===== src/rtl/divisor_restauracion_if.sv =====
// Operand/result bundle for the restoring divider: start/fin handshake plus data.
// With DIVISOR_ERROR_EN defined, an extra error flag travels alongside the result.
interface divisor_restauracion_if #(
  parameter int unsigned N = 3
);
  logic [2*N-1:0] dividendo;
  logic [N-1:0]   divisor;
  logic           start;
  logic [N-1:0]   cociente;
  logic [N-1:0]   resto;
  logic           fin;
`ifdef DIVISOR_ERROR_EN
  logic           error;

  modport master (output dividendo, divisor, start,
                  input  cociente, resto, fin, error);
  modport slave  (input  dividendo, divisor, start,
                  output cociente, resto, fin, error);
`else
  modport master (output dividendo, divisor, start,
                  input  cociente, resto, fin);
  modport slave  (input  dividendo, divisor, start,
                  output cociente, resto, fin);
`endif
endinterface


===== src/rtl/divisor_restauracion.sv =====
// Sequential unsigned restoring divider: 2N-bit dividend / N-bit divisor in N cycles.
// Optional DIVISOR_ERROR_EN adds an error flag for divide-by-zero / quotient overflow.
module divisor_restauracion #(
  parameter int unsigned N = 3
) (
  input logic               clk,
  input logic               reset,
  divisor_restauracion_if.slave bus
);
  localparam int unsigned CW = $clog2(N + 1);

  typedef enum logic [1:0] {
    IDLE = 2'd0,
    ITER = 2'd1,
    DONE = 2'd2
  } state_t;

  state_t          state, state_n;
  logic [N:0]      r, r_n;
  logic [N-1:0]    q, q_n;
  logic [N-1:0]    d, d_n;
  logic [CW-1:0]   cnt, cnt_n;
  logic [N-1:0]    coc, coc_n;
  logic [N-1:0]    res, res_n;
  logic            fin, fin_n;
  logic            sat, sat_n;
`ifdef DIVISOR_ERROR_EN
  logic            err, err_n;
`endif

  logic [N:0]      r_sh;
  logic [N+1:0]    diff;
  logic [N-1:0]    q_sh;
  logic [N:0]      r_it;
  logic [N-1:0]    q_it;
  logic            bad;

  // State and datapath registers
  always_ff @(posedge clk or posedge reset) begin
    if (reset) begin
      state <= IDLE;
      r     <= '0;
      q     <= '0;
      d     <= '0;
      cnt   <= '0;
      coc   <= '0;
      res   <= '0;
      fin   <= 1'b0;
      sat   <= 1'b0;
`ifdef DIVISOR_ERROR_EN
      err   <= 1'b0;
`endif
    end else begin
      state <= state_n;
      r     <= r_n;
      q     <= q_n;
      d     <= d_n;
      cnt   <= cnt_n;
      coc   <= coc_n;
      res   <= res_n;
      fin   <= fin_n;
      sat   <= sat_n;
`ifdef DIVISOR_ERROR_EN
      err   <= err_n;
`endif
    end
  end

  // Next state, one restoring step and result publication
  always_comb begin
    r_sh = (N+1)'({r, q[N-1]});
    diff = {1'b0, r_sh} - {2'b00, d};
    q_sh = N'({q, 1'b0});
    if (diff[N+1]) begin
      r_it = r_sh;
      q_it = q_sh;
    end else begin
      r_it = diff[N:0];
      q_it = q_sh | N'(1);
    end
    bad = (bus.divisor == '0) || (bus.dividendo[2*N-1:N] >= bus.divisor);

    state_n = state;
    r_n     = r;
    q_n     = q;
    d_n     = d;
    cnt_n   = cnt;
    coc_n   = coc;
    res_n   = res;
    fin_n   = fin;
    sat_n   = sat;
`ifdef DIVISOR_ERROR_EN
    err_n   = err;
`endif

    case (state)
      IDLE, DONE: begin
        if (bus.start) begin
          r_n     = {1'b0, bus.dividendo[2*N-1:N]};
          q_n     = bus.dividendo[N-1:0];
          d_n     = bus.divisor;
          // Unrepresentable quotients spend a single slot, then publish saturation
          cnt_n   = bad ? CW'(1) : CW'(N);
          sat_n   = bad;
          fin_n   = 1'b0;
          state_n = ITER;
        end
      end
      ITER: begin
        r_n   = r_it;
        q_n   = q_it;
        cnt_n = cnt - CW'(1);
        if (cnt == CW'(1)) begin
          state_n = DONE;
          fin_n   = 1'b1;
          coc_n   = sat ? '1 : q_it;
          res_n   = sat ? '0 : r_it[N-1:0];
`ifdef DIVISOR_ERROR_EN
          err_n   = sat;
`endif
        end
      end
      default: state_n = IDLE;
    endcase
  end

  assign bus.cociente = coc;
  assign bus.resto    = res;
  assign bus.fin      = fin;
`ifdef DIVISOR_ERROR_EN
  assign bus.error    = err;
`endif

endmodule


===== src/flat_wrapper.sv =====
// flat-port wrapper written by rule: the top's interface ports become plain ports
module divisor_restauracion_flat 
#(
  parameter int unsigned N = 3
)
  (clk, reset, bus_dividendo, bus_divisor, bus_start, bus_cociente, bus_resto, bus_fin);
  divisor_restauracion_if #(.N(N)) bus_i ();
  input logic clk;
  input logic reset;
  input wire logic [$bits(bus_i.dividendo)-1:0] bus_dividendo;
  input wire logic [$bits(bus_i.divisor)-1:0] bus_divisor;
  input wire logic [$bits(bus_i.start)-1:0] bus_start;
  output wire logic [$bits(bus_i.cociente)-1:0] bus_cociente;
  output wire logic [$bits(bus_i.resto)-1:0] bus_resto;
  output wire logic [$bits(bus_i.fin)-1:0] bus_fin;
  assign bus_i.dividendo = bus_dividendo;
  assign bus_i.divisor = bus_divisor;
  assign bus_i.start = bus_start;
  assign bus_cociente = bus_i.cociente;
  assign bus_resto = bus_i.resto;
  assign bus_fin = bus_i.fin;
  divisor_restauracion #(.N(N)) u_core (.clk(clk), .reset(reset), .bus(bus_i));
endmodule

===== config.mk =====
export PLATFORM = ihp-sg13g2
export DESIGN_NAME = divisor_restauracion_flat
export DESIGN_NICKNAME = d
export VERILOG_FILES = /design/src/rtl/divisor_restauracion_if.sv /design/src/rtl/divisor_restauracion.sv /design/src/flat_wrapper.sv
export SDC_FILE = /design/constraint.sdc
export NUM_CORES = 1
export LEC_CHECK = 0
export BUFFER_PORTS_ARGS = -buffer_cell sg13g2_buf_2
export CAP_MARGIN = 20
export CORE_MARGIN = 20
export CORE_UTILIZATION = 35
export CTS_BUF_LIST = sg13g2_buf_4 sg13g2_buf_8 sg13g2_buf_16
export DETAILED_ROUTE_END_ITERATION = 8
export HOLD_SLACK_MARGIN = 0.02
export PLACE_DENSITY = 0.55
export SYNTH_ARGS = -nofsm -noshare
export SYNTH_HDL_FRONTEND = slang
export SYNTH_SLANG_ARGS = --single-unit
export TNS_END_PERCENT = 1

===== constraint.sdc =====
create_clock -name clk -period 2.01 [get_ports clk]
set_input_delay 0.402 -clock clk [delete_from_list [all_inputs] [get_ports clk]]
set_output_delay 0.402 -clock clk [all_outputs]
set_load 0.01 [all_outputs]

===== ihp-sg13g2_excerpts/config.mk =====
# From ihp-sg13g2/config.mk (excerpt)
# A value set with ?= is a default, which the design's own settings replace.
export DONT_USE_CELLS += \
sg13g2_lgcp_1 \
sg13g2_sighold \
sg13g2_slgcp_1 \
sg13g2_dfrbp_2
export IO_PLACER_V ?= Metal2
export IO_PLACER_H ?= Metal3
export MIN_ROUTING_LAYER    ?= Metal2
export MAX_ROUTING_LAYER    ?= Metal5

===== ihp-sg13g2_excerpts/tech.lef =====
# From ihp-sg13g2/lef/sg13g2_tech.lef (excerpt)
LAYER Metal1
  TYPE ROUTING ;
  DIRECTION HORIZONTAL ;
  PITCH 0.42 ;
  WIDTH 0.16 ;
END Metal1
LAYER Metal2
  TYPE ROUTING ;
  DIRECTION VERTICAL ;
  PITCH 0.48 ;
  WIDTH 0.20 ;
END Metal2
LAYER Metal3
  TYPE ROUTING ;
  DIRECTION HORIZONTAL ;
  PITCH 0.42 ;
  WIDTH 0.20 ;
END Metal3
LAYER Metal4
  TYPE ROUTING ;
  DIRECTION VERTICAL ;
  PITCH 0.48 ;
  WIDTH 0.20 ;
END Metal4
LAYER Metal5
  TYPE ROUTING ;
  DIRECTION HORIZONTAL ;
  PITCH 0.42 ;
  WIDTH 0.20 ;
END Metal5
# From ihp-sg13g2/lef/sg13g2_stdcell.lef (excerpt)
SITE CoreSite
  CLASS CORE ;
  SIZE 0.48 BY 3.78 ;
END CoreSite

===== ihp-sg13g2_excerpts/setRC.tcl =====
# From ihp-sg13g2/setRC.tcl (excerpt)
# kohm/um and pF/um, for estimates until the routed wires are extracted.
set_layer_rc -layer Metal2 -resistance 2.53519E-03 -capacitance 1.69121E-04
set_layer_rc -layer Metal3 -resistance 1.54329E-03 -capacitance 1.82832E-04
set_layer_rc -layer Metal4 -resistance 6.31424E-04 -capacitance 1.66454E-04
set_layer_rc -layer Metal5 -resistance 6.84051E-04 -capacitance 8.57431E-05
set_wire_rc -signal -resistance 2.07259E-03 -capacitance 1.73072E-04
set_wire_rc -clock -resistance 2.48603E-03 -capacitance 1.44812E-04

===== ihp-sg13g2_excerpts/cells.lib =====
/* Excerpt of the cell library that the flow read, with its values unchanged. Cells: for some kinds
   of gate, the type with the most instances after synthesis of the first run. Some cells of the
   worst setup path after synthesis of the first run are included. Some of that path's arcs have
   their delay table, with only the index points near the path's slews and loads. Where several
   tables fit an arc's edges, the slowest sets its delay; tables that set no delay on this path are
   left out. Further tables are examples, with their first few index points only. Everything else is
   left out. */
/* ihp-sg13g2/lib/sg13g2_stdcell_typ_1p20V_25C.lib */
library (sg13g2_stdcell_typ_1p20V_25C) {
  delay_model : table_lookup;
  capacitive_load_unit (1,pf);
  leakage_power_unit : "1pW";
  time_unit : "1ns";
  voltage_unit : "1V";
  nom_temperature : 25;
  nom_voltage : 1.2;
  operating_conditions (sg13g2_stdcell_typ_1p20V_25C) {
    process : 1;
    temperature : 25;
    voltage : 1.2;
  }
  lu_table_template (TIMING_DELAY_7x7ds1) {
    variable_1 : input_net_transition;
    variable_2 : total_output_net_capacitance;
  }
  power_lut_template (passive_POWER_7x1ds1) {
    variable_1 : input_transition_time;
  }
  cell (sg13g2_a21oi_1) {
    area : 9.072;
    cell_leakage_power : 114.477;
    pin (Y) {
      direction : "output";
      function : "!((A1*A2)+B1)";
    }
    pin (A1) {
      direction : "input";
      capacitance : 0.00301392;
    }
    pin (A2) {
      direction : "input";
      capacitance : 0.00304949;
    }
    pin (B1) {
      direction : "input";
      capacitance : 0.00287829;
    }
  }
  cell (sg13g2_buf_2) {
    area : 9.072;
    pin (X) {
      direction : "output";
      function : "A";
      timing () {
        related_pin : "A";
        timing_sense : positive_unate;
        timing_type : combinational;
        cell_rise (TIMING_DELAY_7x7ds1) {
          index_1 ("0.0186, 0.0966, 0.174, 0.3294");
          index_2 ("0.001, 0.0468, 0.078");
          values ( \
            "0.0560683, 0.126202, 0.169967", \
            "0.0935084, 0.164723, 0.20844", \
            "0.117733, 0.190429, 0.234213", \
            "0.152792, 0.229717, 0.272788" \
          );
        }
      }
    }
    pin (A) {
      direction : "input";
      capacitance : 0.00261926;
    }
  }
  cell (sg13g2_dfrbpq_1) {
    area : 48.9888;
    cell_leakage_power : 510.516;
    pin (Q) {
      direction : "output";
      function : "IQ";
    }
    pin (CLK) {
      direction : "input";
      capacitance : 0.00276968;
      internal_power () {
        rise_power (passive_POWER_7x1ds1) {
          index_1 ("0.0186, 0.0966");
          values ( \
            "0.0110468, 0.0106605" \
          );
        }
      }
    }
    pin (D) {
      direction : "input";
      capacitance : 0.00141962;
    }
    pin (RESET_B) {
      direction : "input";
      capacitance : 0.00508666;
    }
    ff (IQ,IQN) {
      clear : "RESET_B'";
      clocked_on : "CLK";
      next_state : "D";
    }
  }
  cell (sg13g2_inv_1) {
    area : 5.4432;
    cell_leakage_power : 63.0032;
    pin (Y) {
      direction : "output";
      function : "!(A)";
    }
    pin (A) {
      direction : "input";
      capacitance : 0.00286745;
    }
  }
  cell (sg13g2_mux2_2) {
    area : 19.9584;
    pin (X) {
      direction : "output";
      function : "(!S*A0)+(S*A1)";
      timing () {
        related_pin : "S";
        timing_sense : negative_unate;
        timing_type : combinational;
        when : "(A0 * !A1)";
        cell_fall (TIMING_DELAY_7x7ds1) {
          index_1 ("0.0186, 0.0966");
          index_2 ("0.001, 0.0468, 0.078");
          values ( \
            "0.15996, 0.238554, 0.27659", \
            "0.193317, 0.272163, 0.310003" \
          );
        }
      }
    }
    pin (A0) {
      direction : "input";
      capacitance : 0.00277208;
    }
    pin (A1) {
      direction : "input";
      capacitance : 0.00287527;
    }
    pin (S) {
      direction : "input";
      capacitance : 0.00504218;
    }
  }
  cell (sg13g2_nand2_1) {
    area : 7.2576;
    cell_leakage_power : 81.2456;
    pin (Y) {
      direction : "output";
      function : "!(A*B)";
    }
    pin (A) {
      direction : "input";
      capacitance : 0.00288593;
    }
    pin (B) {
      direction : "input";
      capacitance : 0.00297812;
    }
  }
  cell (sg13g2_nor2b_1) {
    area : 9.072;
    pin (Y) {
      direction : "output";
      function : "!(A+!B_N)";
      timing () {
        related_pin : "B_N";
        timing_sense : positive_unate;
        timing_type : combinational;
        cell_rise (TIMING_DELAY_7x7ds1) {
          index_1 ("0.0186, 0.0966");
          index_2 ("0.001, 0.0234");
          values ( \
            "0.0718906, 0.203199", \
            "0.105429, 0.236985" \
          );
        }
      }
    }
    pin (A) {
      direction : "input";
      capacitance : 0.00292348;
    }
    pin (B_N) {
      direction : "input";
      capacitance : 0.00226593;
    }
  }
  cell (sg13g2_o21ai_1) {
    area : 9.072;
    cell_leakage_power : 126.64;
    pin (Y) {
      direction : "output";
      function : "!((A1+A2)*B1)";
    }
    pin (A1) {
      direction : "input";
      capacitance : 0.00337155;
    }
    pin (A2) {
      direction : "input";
      capacitance : 0.0033406;
    }
    pin (B1) {
      direction : "input";
      capacitance : 0.00320963;
    }
  }
}

Use of the excerpt's cells after synthesis of the first run
{"lib_cell": "dfrbpq_1", "n": 21, "total_area_um2": 1028.8}
{"lib_cell": "o21ai_1", "n": 20, "total_area_um2": 181.4}
{"lib_cell": "inv_1", "n": 9, "total_area_um2": 49.0}
{"lib_cell": "a21oi_1", "n": 8, "total_area_um2": 72.6}
{"lib_cell": "nand2_1", "n": 7, "total_area_um2": 50.8}
{"lib_cell": "nor2b_1", "n": 5, "total_area_um2": 45.4}
{"lib_cell": "mux2_2", "n": 1, "total_area_um2": 20.0}
{"lib_cell": "buf_2", "n": 1, "total_area_um2": 9.1}
{"lib_cell": "types not in the excerpt (21)", "n": 56, "total_area_um2": 651.1}
{"lib_cell": "all cells", "n": 128, "total_area_um2": 2108.1}

Cell delays on the worst setup path before layout of the first run
No wires, ideal clock.
{"block": "synth_path_start", "path_kind": "input to register", "port_arrival_ns": 0.4020}
{"lib_cell": "nor2b_1", "pins": "B_N to Y", "edges": "rise to rise", "input_slew_ns": 0.0000, "fanout": 6, "output_load_pF": 0.0169, "arc_delay_ns": 0.1571}
{"lib_cell": "buf_2", "pins": "A to X", "edges": "rise to rise", "input_slew_ns": 0.1583, "fanout": 10, "output_load_pF": 0.0374, "arc_delay_ns": 0.1704}
{"lib_cell": "mux2_2", "pins": "S to X", "edges": "rise to fall", "input_slew_ns": 0.0882, "fanout": 1, "output_load_pF": 0.0014, "arc_delay_ns": 0.1905}
{"block": "synth_path_end", "arrival_ns": 0.9199, "required_ns": 1.8870, "setup_slack_ns": 0.9671}

==> results of run 1 <==
==> registers in the layout, summed over array words and instances, names as in the netlist <==
| name | flops |
|---|---|
| u_core.d | 3 |
| u_core.r | 3 |
| u_core.cnt | 2 |
| u_core.state | 2 |
| u_core.bus.resto | 3 |
| u_core.bus.cociente | 3 |
| u_core.q | 3 |
| u_core.sat | 1 |
| u_core.bus.fin | 1 |
==> cells by family (layout without fill, tap and decap cells) <==
logic type / Yosys count / in the layout / share of synthesized area (%)
xor+xnor: 4 / 4 / 2.75
flops: 21 / 21 / 48.8
mux: 4 / 4 / 3.53
compound gates: 42 / 42 / 20.0
buf+inv: 14 / 43 / 5.85
simple gates: 43 / 43 / 19.1
==> power groups by stage <==
stage,sequential [mW],combinational [mW],clock (mW)
after global routing,0.981,0.718,0.211
after global placement,0.964,0.625,0
final,0.961,0.636,0.191
after floorplan,0.943,0.505,0
after CTS,0.961,0.642,0.196
after detailed placement,0.969,0.636,0
==> cell usage after synthesis (2+ instances only) <==
cell / n
nand4_1: 2
a21oi_1: 8
dfrbpq_1: 21
nand2_1: 7
nand2b_1: 4
inv_1: 9
and2_1: 4
buf_8: 2
nor2_1: 7
a21o_1: 6
nor2b_2: 3
nor2b_1: 5
mux2_1: 3
a22oi_1: 7
xnor2_1: 3
o21ai_1: 20
nand3b_1: 3
nand3_1: 3
==> worst min-delay path by stage <==
stage | to | startpoint | slack (ps) | cells past startpoint
finish | u_core.bus.resto[0] | u_core.bus.resto[0] | 290 | 2
global route | u_core.bus.resto[0] | u_core.bus.resto[0] | 310 | 2
CTS | u_core.bus.resto[0] | u_core.bus.resto[0] | 300 | 2
detailed placement | u_core.bus.resto[0] | u_core.bus.resto[0] | 280 | 2
global placement | u_core.bus.resto[0] | u_core.bus.resto[0] | 280 | 2
floorplan | u_core.q[1] | u_core.q[0] | 270 | 2
==> worst max-delay path, cell delays in order (launching register included) <==
cell and delay, ps:
dfrbpq_1 220, nor2b_2 190, buf_1 160, and2_1 210
buf_1 170, nand2b_1 80, o21ai_1 80
==> stage by stage <==
stage	utilization (%)	setup WS [ps]	area, um2
2_1_floorplan	-	967	2110
3_3_place_gp	40.7	745	2260
3_5_place_dp	40.7	735	2260
4_1_cts	42.3	768	2350
5_1_grt	42.3	662	2350
6_report	42.3	768	2350
==> cell type report <==
cell class / count / area (um2) / share of cell area (%)
clock inverter: 3 / 16.3 / 0.696
inverter: 10 / 59.9 / 2.55
multi-input combinational: 93 / 956 / 40.7
timing repair buffer: 25 / 214 / 9.12
clock buffer: 5 / 72.6 / 3.09
sequential: 21 / 1030 / 43.8
==> routing by layer <==
metal   vias to the layer above  track usage, %
Metal1                      521               -
Metal3                        9            6.34
Metal2                      422            10.3
Metal5                        -               0
Metal4                        0               0
==> results.yml, run 1 <==
yosys:
  synthFlopType: "dfrbpq_1"
  synth_area_um2: 2110
  avgSynthCellArea_um2: 16.5
  synth-seq-cells: 21
  syn_inst: 128
  synthTopCellsByArea: "dfrbpq_1 49%, o21ai_1 8.6%, a21o_1 3.6%"
  yosysTopAreaCell: "dfrbpq_1"
  ys_types: 29
  synth_top_area_share_pct: 48.8
  synth_nets: 140
  ys_seq_area_share_pct: 48.8
  ys_warn_count: 1
clocking:
  clock_sinks: 21
  cts.clk_slew.worst_paths_ps: 50
  cts_tree: "built"
  clockBufferDepth: 2
  htreeDepth: 2
  numCtsBuffers: 5
  clk_latency_ps: 190
  ctsResizeCount: 0
  postCtsHoldBufs: 0
  clockRootBuffer: "buf_4"
  cts_setup_buffers: 0
placement:
  dp.cells: 149
  gp_congestion: 0.476
  port_buffers: 18
  hpwl_um: 3100
timing:
  hold_slack_ps: 288
  period_share_pct: 61.8
  max_freq_ghz: 0.805
  finalCriticalPeriod_ps: 1240
  slew_violations: 0
  worst-slew-pin-transition_ps: 260
  final.setup.tns_ps: 0
  hold_viol_final: 0
  clock_skew_ps: 4.40
  rsz0062_at_grt: "false"
  finalSetupViolations: 0
  worst_slew_margin_rel_pct: 89.6
  drv_fanout: 0
setup_path:
  regToRegSetupSlack_ps: 770
  required_ps: 2070
  reg2reg_to: "u_core.bus.resto[0]"
  cp-end-kind: "flop"
  endpoint: "u_core.bus.resto[0]"
  crit_arrival_ps: 1300
  worst_r2r_path_depth: 6
  r2r_start: "u_core.state[0]"
  criticalPathCategory: "reg -> reg"
  crit_start: "u_core.state[0]"
  startpoint_type: "flop"
  path_max_fanout: 7
route:
  wl_per_cell_um: 24.1
  route.detailed.drc: 0
  drt-vias-per-instance: 6.06
  wl_metal2_um: 2120
  ant_nets: 0
  dr.max_layer_used: "Metal4"
  drtIter0Drc: 60
  metal4WireLength_um: 30
  drt_pass1_iterations: 4
  vias: 952
  wl_um: 3780
  metal3_length_um: 1630
final_layout:
  num_antenna_cells: 0
  drive_above_1_share_pct: 19.7
  final_nets: 168
  nFillCells: 356
  syn_to_final_growth_pct: 11.4
  final_cell_mix: "21 x dfrbpq_1, 20 x o21ai_1, 18 x buf_2"
  layout_commonest_cell: "dfrbpq_1"
  final_cells: 157
floorplanning:
  fp.dieW_um: 118
  dieHeight_um: 118
  tap_cells: 0
  initial_core_util_pct: 38.0
  num_rows: 19
  io_pins: 19
  core-area_um2: 5550
  die_area_um2: 13800
power:
  power.internal_mw: 1.23
  combPwrFrac_pct: 35.6
  power.total_mw: 1.79
  p_per_area_nw_per_um2: 761
  ir_worst_vdd_mv: 3.35
  p_leak_nw: 208
  switchingPower_mw: 0.557
  power_switching_share_pct: 31.1
  power_frac_seq_pct: 53.7
  p_clk_share_pct: 10.7
outcome:
  run_status: "finished clean"
global_route:
  grt_pass1_vias: 987
  track_usage_pct: 4.04
  overflow: 0
  antenna_found_initial: 0
  grt_max_degree: 9
  grt_first_pass_wirelength_um: 6200
flow_run:
  drv_cap: 0
min_path:
  min_path_type: "reg -> reg"
Power figures use the tool's default switching activity.
==> run 2, diff against run 1 <==
--- a/config.mk
+++ b/config.mk
@@ -12,7 +12,7 @@
 export CTS_BUF_LIST = sg13g2_buf_4 sg13g2_buf_8 sg13g2_buf_16
 export DETAILED_ROUTE_END_ITERATION = 8
 export HOLD_SLACK_MARGIN = 0.02
-export PLACE_DENSITY = 0.55
+export PLACE_DENSITY = 0.57
 export SYNTH_ARGS = -nofsm -noshare
 export SYNTH_HDL_FRONTEND = slang
 export SYNTH_SLANG_ARGS = --single-unit
==> constraint.sdc (replaced) <==
create_clock -name clk -period 1.1 [get_ports clk]
set_input_delay 0.22 -clock clk [delete_from_list [all_inputs] [get_ports clk]]
set_output_delay 0.22 -clock clk [all_outputs]
set_load 0.01 [all_outputs]
==> results.yml, run 2 (synthesis results as in run 1) <==
outcome:
  run_status: "finished clean"
min_path:
  min_path_type: "in -> reg"
  hold_path_depth: 3
setup_path:
  crit_arrival_ps: 1090
  startpoint_type: "flop"
  required_ps: 1160
  max_stage_delay_ps: 220
  worst_r2r_path_depth: 5
  cp-end-kind: "flop"
  slowest_stage: "dfrbpq_1"
  crit_chain: "nor2b_2, and2_1, nand3b_1, mux2_1, o21ai_1"
  criticalPathCategory: "reg -> reg"
  path_max_fanout: 6
clocking:
  htreeDepth: 2
  cts.clk_slew.worst_paths_ps: 40
  clockBufferDepth: 2
  cts_tree: "built"
  clk_latency_ps: 190
  clock_sinks: 21
  clockRootBuffer: "buf_4"
  numCtsBuffers: 5
  cts_setup_buffers: 0
route:
  metal4WireLength_um: 122
  drt_pass1_iterations: 4
  drtIter0Drc: 65
  metal3_length_um: 1620
  wl_metal2_um: 2010
  wl_per_cell_um: 23.3
  ant_nets: 0
  vias: 971
  wl_um: 3750
  drt-vias-per-instance: 6.03
  route.detailed.drc: 0
power:
  power.total_mw: 3.28
  p_leak_nw: 204
  p_per_area_nw_per_um2: 1380
  ir_worst_vdd_mv: 9.66
timing:
  max_freq_ghz: 0.969
  slew_violations: 0
  worst_slew_margin_rel_pct: 91.9
  final.setup.tns_ps: 0
  hold_viol_final: 0
  period_share_pct: 93.8
  worst-slew-pin-transition_ps: 204
  finalCriticalPeriod_ps: 1030
  clock_skew_ps: 2.79
  drv_fanout: 0
  finalSetupViolations: 0
  rsz0062_at_grt: "false"
floorplanning:
  tap_cells: 0
  fp.dieW_um: 118
  initial_core_util_pct: 38.0
  io_pins: 19
  die_area_um2: 13800
  dieHeight_um: 118
  core-area_um2: 5550
  num_rows: 19
final_layout:
  layout_commonest_cell: "buf_2"
  final_cell_mix: "21 x buf_2, 20 x o21ai_1, 20 x dfrbpq_1"
  nFillCells: 368
  syn_to_final_growth_pct: 13.1
  final_nets: 172
  stdcell_area_um2: 2380
  register_area_um2: 1030
  multi_input_area_um2: 956
  num_antenna_cells: 0
  drive_above_1_share_pct: 21.7
flow_run:
  drv_cap: 0
placement:
  hpwl_um: 2970
  placed_cell_area_um2: 2290
  gp_congestion: 0.473
  port_buffers: 18
global_route:
  grt_pass1_vias: 1006
  overflow: 0
  antenna_found_initial: 0
  grt_max_degree: 9
  track_usage_pct: 4.07
  grt_first_pass_wirelength_um: 6130
==> run 2: changes by cell type in the layout (fill, tap and decap cells not counted), sizes merged <==
cell / change
buf: +4
==> run 2: what timing repair did <==
| action | CTS | global route |
|---|---|---|
| hold buffers | 0 | 0 |
| endpoints found under the hold margin | 0 | 0 |
| endpoints found under the setup margin | 0 | 4 |
| gates resized for setup | 0 | 2 |
==> run 2: per-stage QoR <==
step                      instances  hold slack (ps)  setup slack (ps)  utilization, %
after global placement          153              280              69.1            41.3
after floorplan                 128              274               205               -
after CTS                       161              192              64.4            42.9
after global routing            161              191              26.2            43.0
after detailed placement        153              281              72.3            41.3
final                           161              199              68.5            43.0
==> run 2: final timing paths <==
path                                     startpoint  slack, ps                   to
worst min register to register  u_core.bus.resto[0]        290  u_core.bus.resto[0]
max in group asynchronous                     reset        490          u_core.d[1]
worst max register to register      u_core.state[0]         70  u_core.bus.resto[1]
worst max-delay path                u_core.state[0]         70  u_core.bus.resto[1]
worst min-delay path                 bus_divisor[2]        200          u_core.d[2]
min in group asynchronous                     reset        340      u_core.state[1]
==> run 2: critical path: cells and delay by family (launching register included) <==
kind            cells  cell delay [ps]
flops               1              220
simple gates        3              500
compound gates      1               40
mux                 1              140
==> run 2: per-layer routing <==
metal,track usage (%),part of all wire (%),up-vias
Metal1,-,-,524
Metal2,10.4,54,427
Metal4,0,3.3,0
Metal5,0,0,-
Metal3,6.39,43,20
==> run 2: final cells by class <==
type | count | area share (%)
multi-input combinational | 93 | 40.1
sequential | 21 | 43.2
clock inverter | 3 | 0.685
clock buffer | 5 | 3.04
inverter | 10 | 2.51
timing repair buffer | 29 | 10.4
==> run 2: power by group <==
group	internal, mW	switching [mW]	total, mW
sequential	1.53	0.210	1.74
combinational	0.572	0.627	1.20
clock	0.176	0.174	0.350
total	2.27	1.01	3.28
==> run 3, diff against run 2 <==
--- a/config.mk
+++ b/config.mk
@@ -13,6 +13,7 @@
 export DETAILED_ROUTE_END_ITERATION = 8
 export HOLD_SLACK_MARGIN = 0.02
 export PLACE_DENSITY = 0.57
+export SETUP_SLACK_MARGIN = 0.15
 export SYNTH_ARGS = -nofsm -noshare
 export SYNTH_HDL_FRONTEND = slang
 export SYNTH_SLANG_ARGS = --single-unit
==> results.yml, run 3 (synthesis results as in run 1) <==
global_route:
  grt_max_degree: 9
  grtUsagemetal3_pct: 6.47
  antenna_found_initial: 0
  metal2_usage_pct: 11.0
  grt_pass1_vias: 1019
  busiest_layer: "Metal2"
  grt_first_pass_wirelength_um: 6340
  track_usage_pct: 4.21
  overflow: 0
  grt_use_metal4_pct: 0
setup_path:
  required_ps: 1160
  max_stage_delay_ps: 220
  r2r_start: "u_core.state[0]"
  crit_buf_inv: 0
  startpoint_type: "flop"
  path_delay_family: "simple AND/OR/NAND/NOR gates"
  path_max_fanout: 6
  crit_start: "u_core.state[0]"
  crit_arrival_ps: 1030
  cp-end-kind: "flop"
  crit_chain: "nor2b_2, and2_2, nand3b_1, mux2_1, o21ai_1"
  slowest_stage: "dfrbpq_1"
  criticalPathCategory: "reg -> reg"
timing:
  slew_violations: 0
  hold_viol_final: 0
  finalCriticalPeriod_ps: 968
  clock_skew_ps: 3.95
  worst-slew-pin-transition_ps: 207
  final.setup.tns_ps: 0
  finalSetupViolations: 0
  rsz0062_at_grt: "true"
  period_share_pct: 88.0
  worst_slew_margin_rel_pct: 91.7
  drv_fanout: 0
  max_freq_ghz: 1.03
route:
  vias: 1014
  wl_per_cell_um: 23.6
  ant_nets: 0
  drt_pass1_iterations: 4
  drt-vias-per-instance: 6.07
  route.detailed.drc: 0
  drtIter0Drc: 64
  wl_um: 3930
clocking:
  cts_tree: "built"
  htreeDepth: 2
  clockBufferDepth: 2
  clockRootBuffer: "buf_4"
  clk_latency_ps: 190
  numCtsBuffers: 5
  cts.clk_slew.worst_paths_ps: 40
  clock_sinks: 21
  postCtsHoldBufs: 0
final_layout:
  layout_commonest_cell: "buf_2"
  syn_to_final_growth_pct: 16.3
  num_antenna_cells: 0
  final_nets: 178
  final_cell_mix: "22 x buf_2, 20 x o21ai_1, 18 x dfrbpq_1"
  stdcell_area_um2: 2450
  drive_above_1_share_pct: 25.1
floorplanning:
  fp.dieW_um: 118
  initial_core_util_pct: 38.0
  tap_cells: 0
  core-area_um2: 5550
  die_area_um2: 13800
  io_pins: 19
  num_rows: 19
  dieHeight_um: 118
placement:
  placed_cell_area_um2: 2290
  port_buffers: 18
  gp_congestion: 0.473
  hpwl_um: 2970
flow_run:
  drv_cap: 0
min_path:
  min_path_type: "in -> reg"
  worstHoldStart: "bus_divisor[2]"
power:
  p_per_area_nw_per_um2: 1390
  p_leak_nw: 201
  ir_worst_vdd_mv: 11.0
outcome:
  run_status: "finished clean"
==> run 3: changes by cell type in the layout (fill, tap and decap cells not counted), sizes merged <==
| cell | change |
|---|---|
| buf | +6 |
==> run 3: repair_timing <==
action / 4_1_cts / 5_1_grt
gates resized for setup: 6 / 3
hold endpoints to repair: 0 / 0
endpoints found under the setup margin: 9 / 8
pin swaps: 3 / 1
setup buffers: 3 / 3
==> run 3: worst register-to-register path: cells and delay by family (launching register included) <==
family           cells  stage delay (ps)
AO/OA/AOI/OAI        1               40
AND/OR/NAND/NOR      3              450
flip-flops           1              220
multiplexers         1              140
==> run 3: layout make-up <==
cell class | count | area [um2]
Inverter | 10 | 59.9
Multi-Input combinational cell | 93 | 967
Clock buffer | 5 | 72.6
Fill cell | 364 | 3100
Clock inverter | 3 | 16.3
Sequential cell | 21 | 1030
Timing Repair Buffer | 35 | 301
==> run 3: path summary, 6_finish.rpt <==
kind,endpoint,slack (ps),cells after the start
worst min register to register,u_core.bus.resto[0],290,2
worst max register to register,u_core.bus.resto[1],130,5
worst max-delay path,u_core.bus.resto[1],130,5
worst min-delay path,u_core.d[2],200,3
min in group asynchronous,u_core.state[0],340,2
max in group asynchronous,u_core.d[0],480,3
==> run 3: routing by layer <==
layer / share of wire [%] / wire (um) / vias up
Metal1: - / - / 538
Metal2: 54 / 2110 / 441
Metal5: 0 / 0 / -
Metal4: 4.4 / 175 / 0
Metal3: 42 / 1650 / 35
==> run 3: power by group <==
part,switching (mW),internal (mW),total (mW)
sequential,0.206,1.53,1.74
clock,0.173,0.176,0.349
combinational,0.679,0.631,1.31
==> run 3: per-stage QoR <==
stage	util (%)	instances	setup WS, ps	hold slack, ps	total power [mW]
finish	44.2	167	132	203	3.40
global route	44.2	167	79.2	191	3.61
CTS	43.5	164	145	192	3.35
detailed placement	41.3	153	72.3	281	2.94
global placement	41.3	153	69.1	280	2.93
floorplan	-	128	205	274	2.65
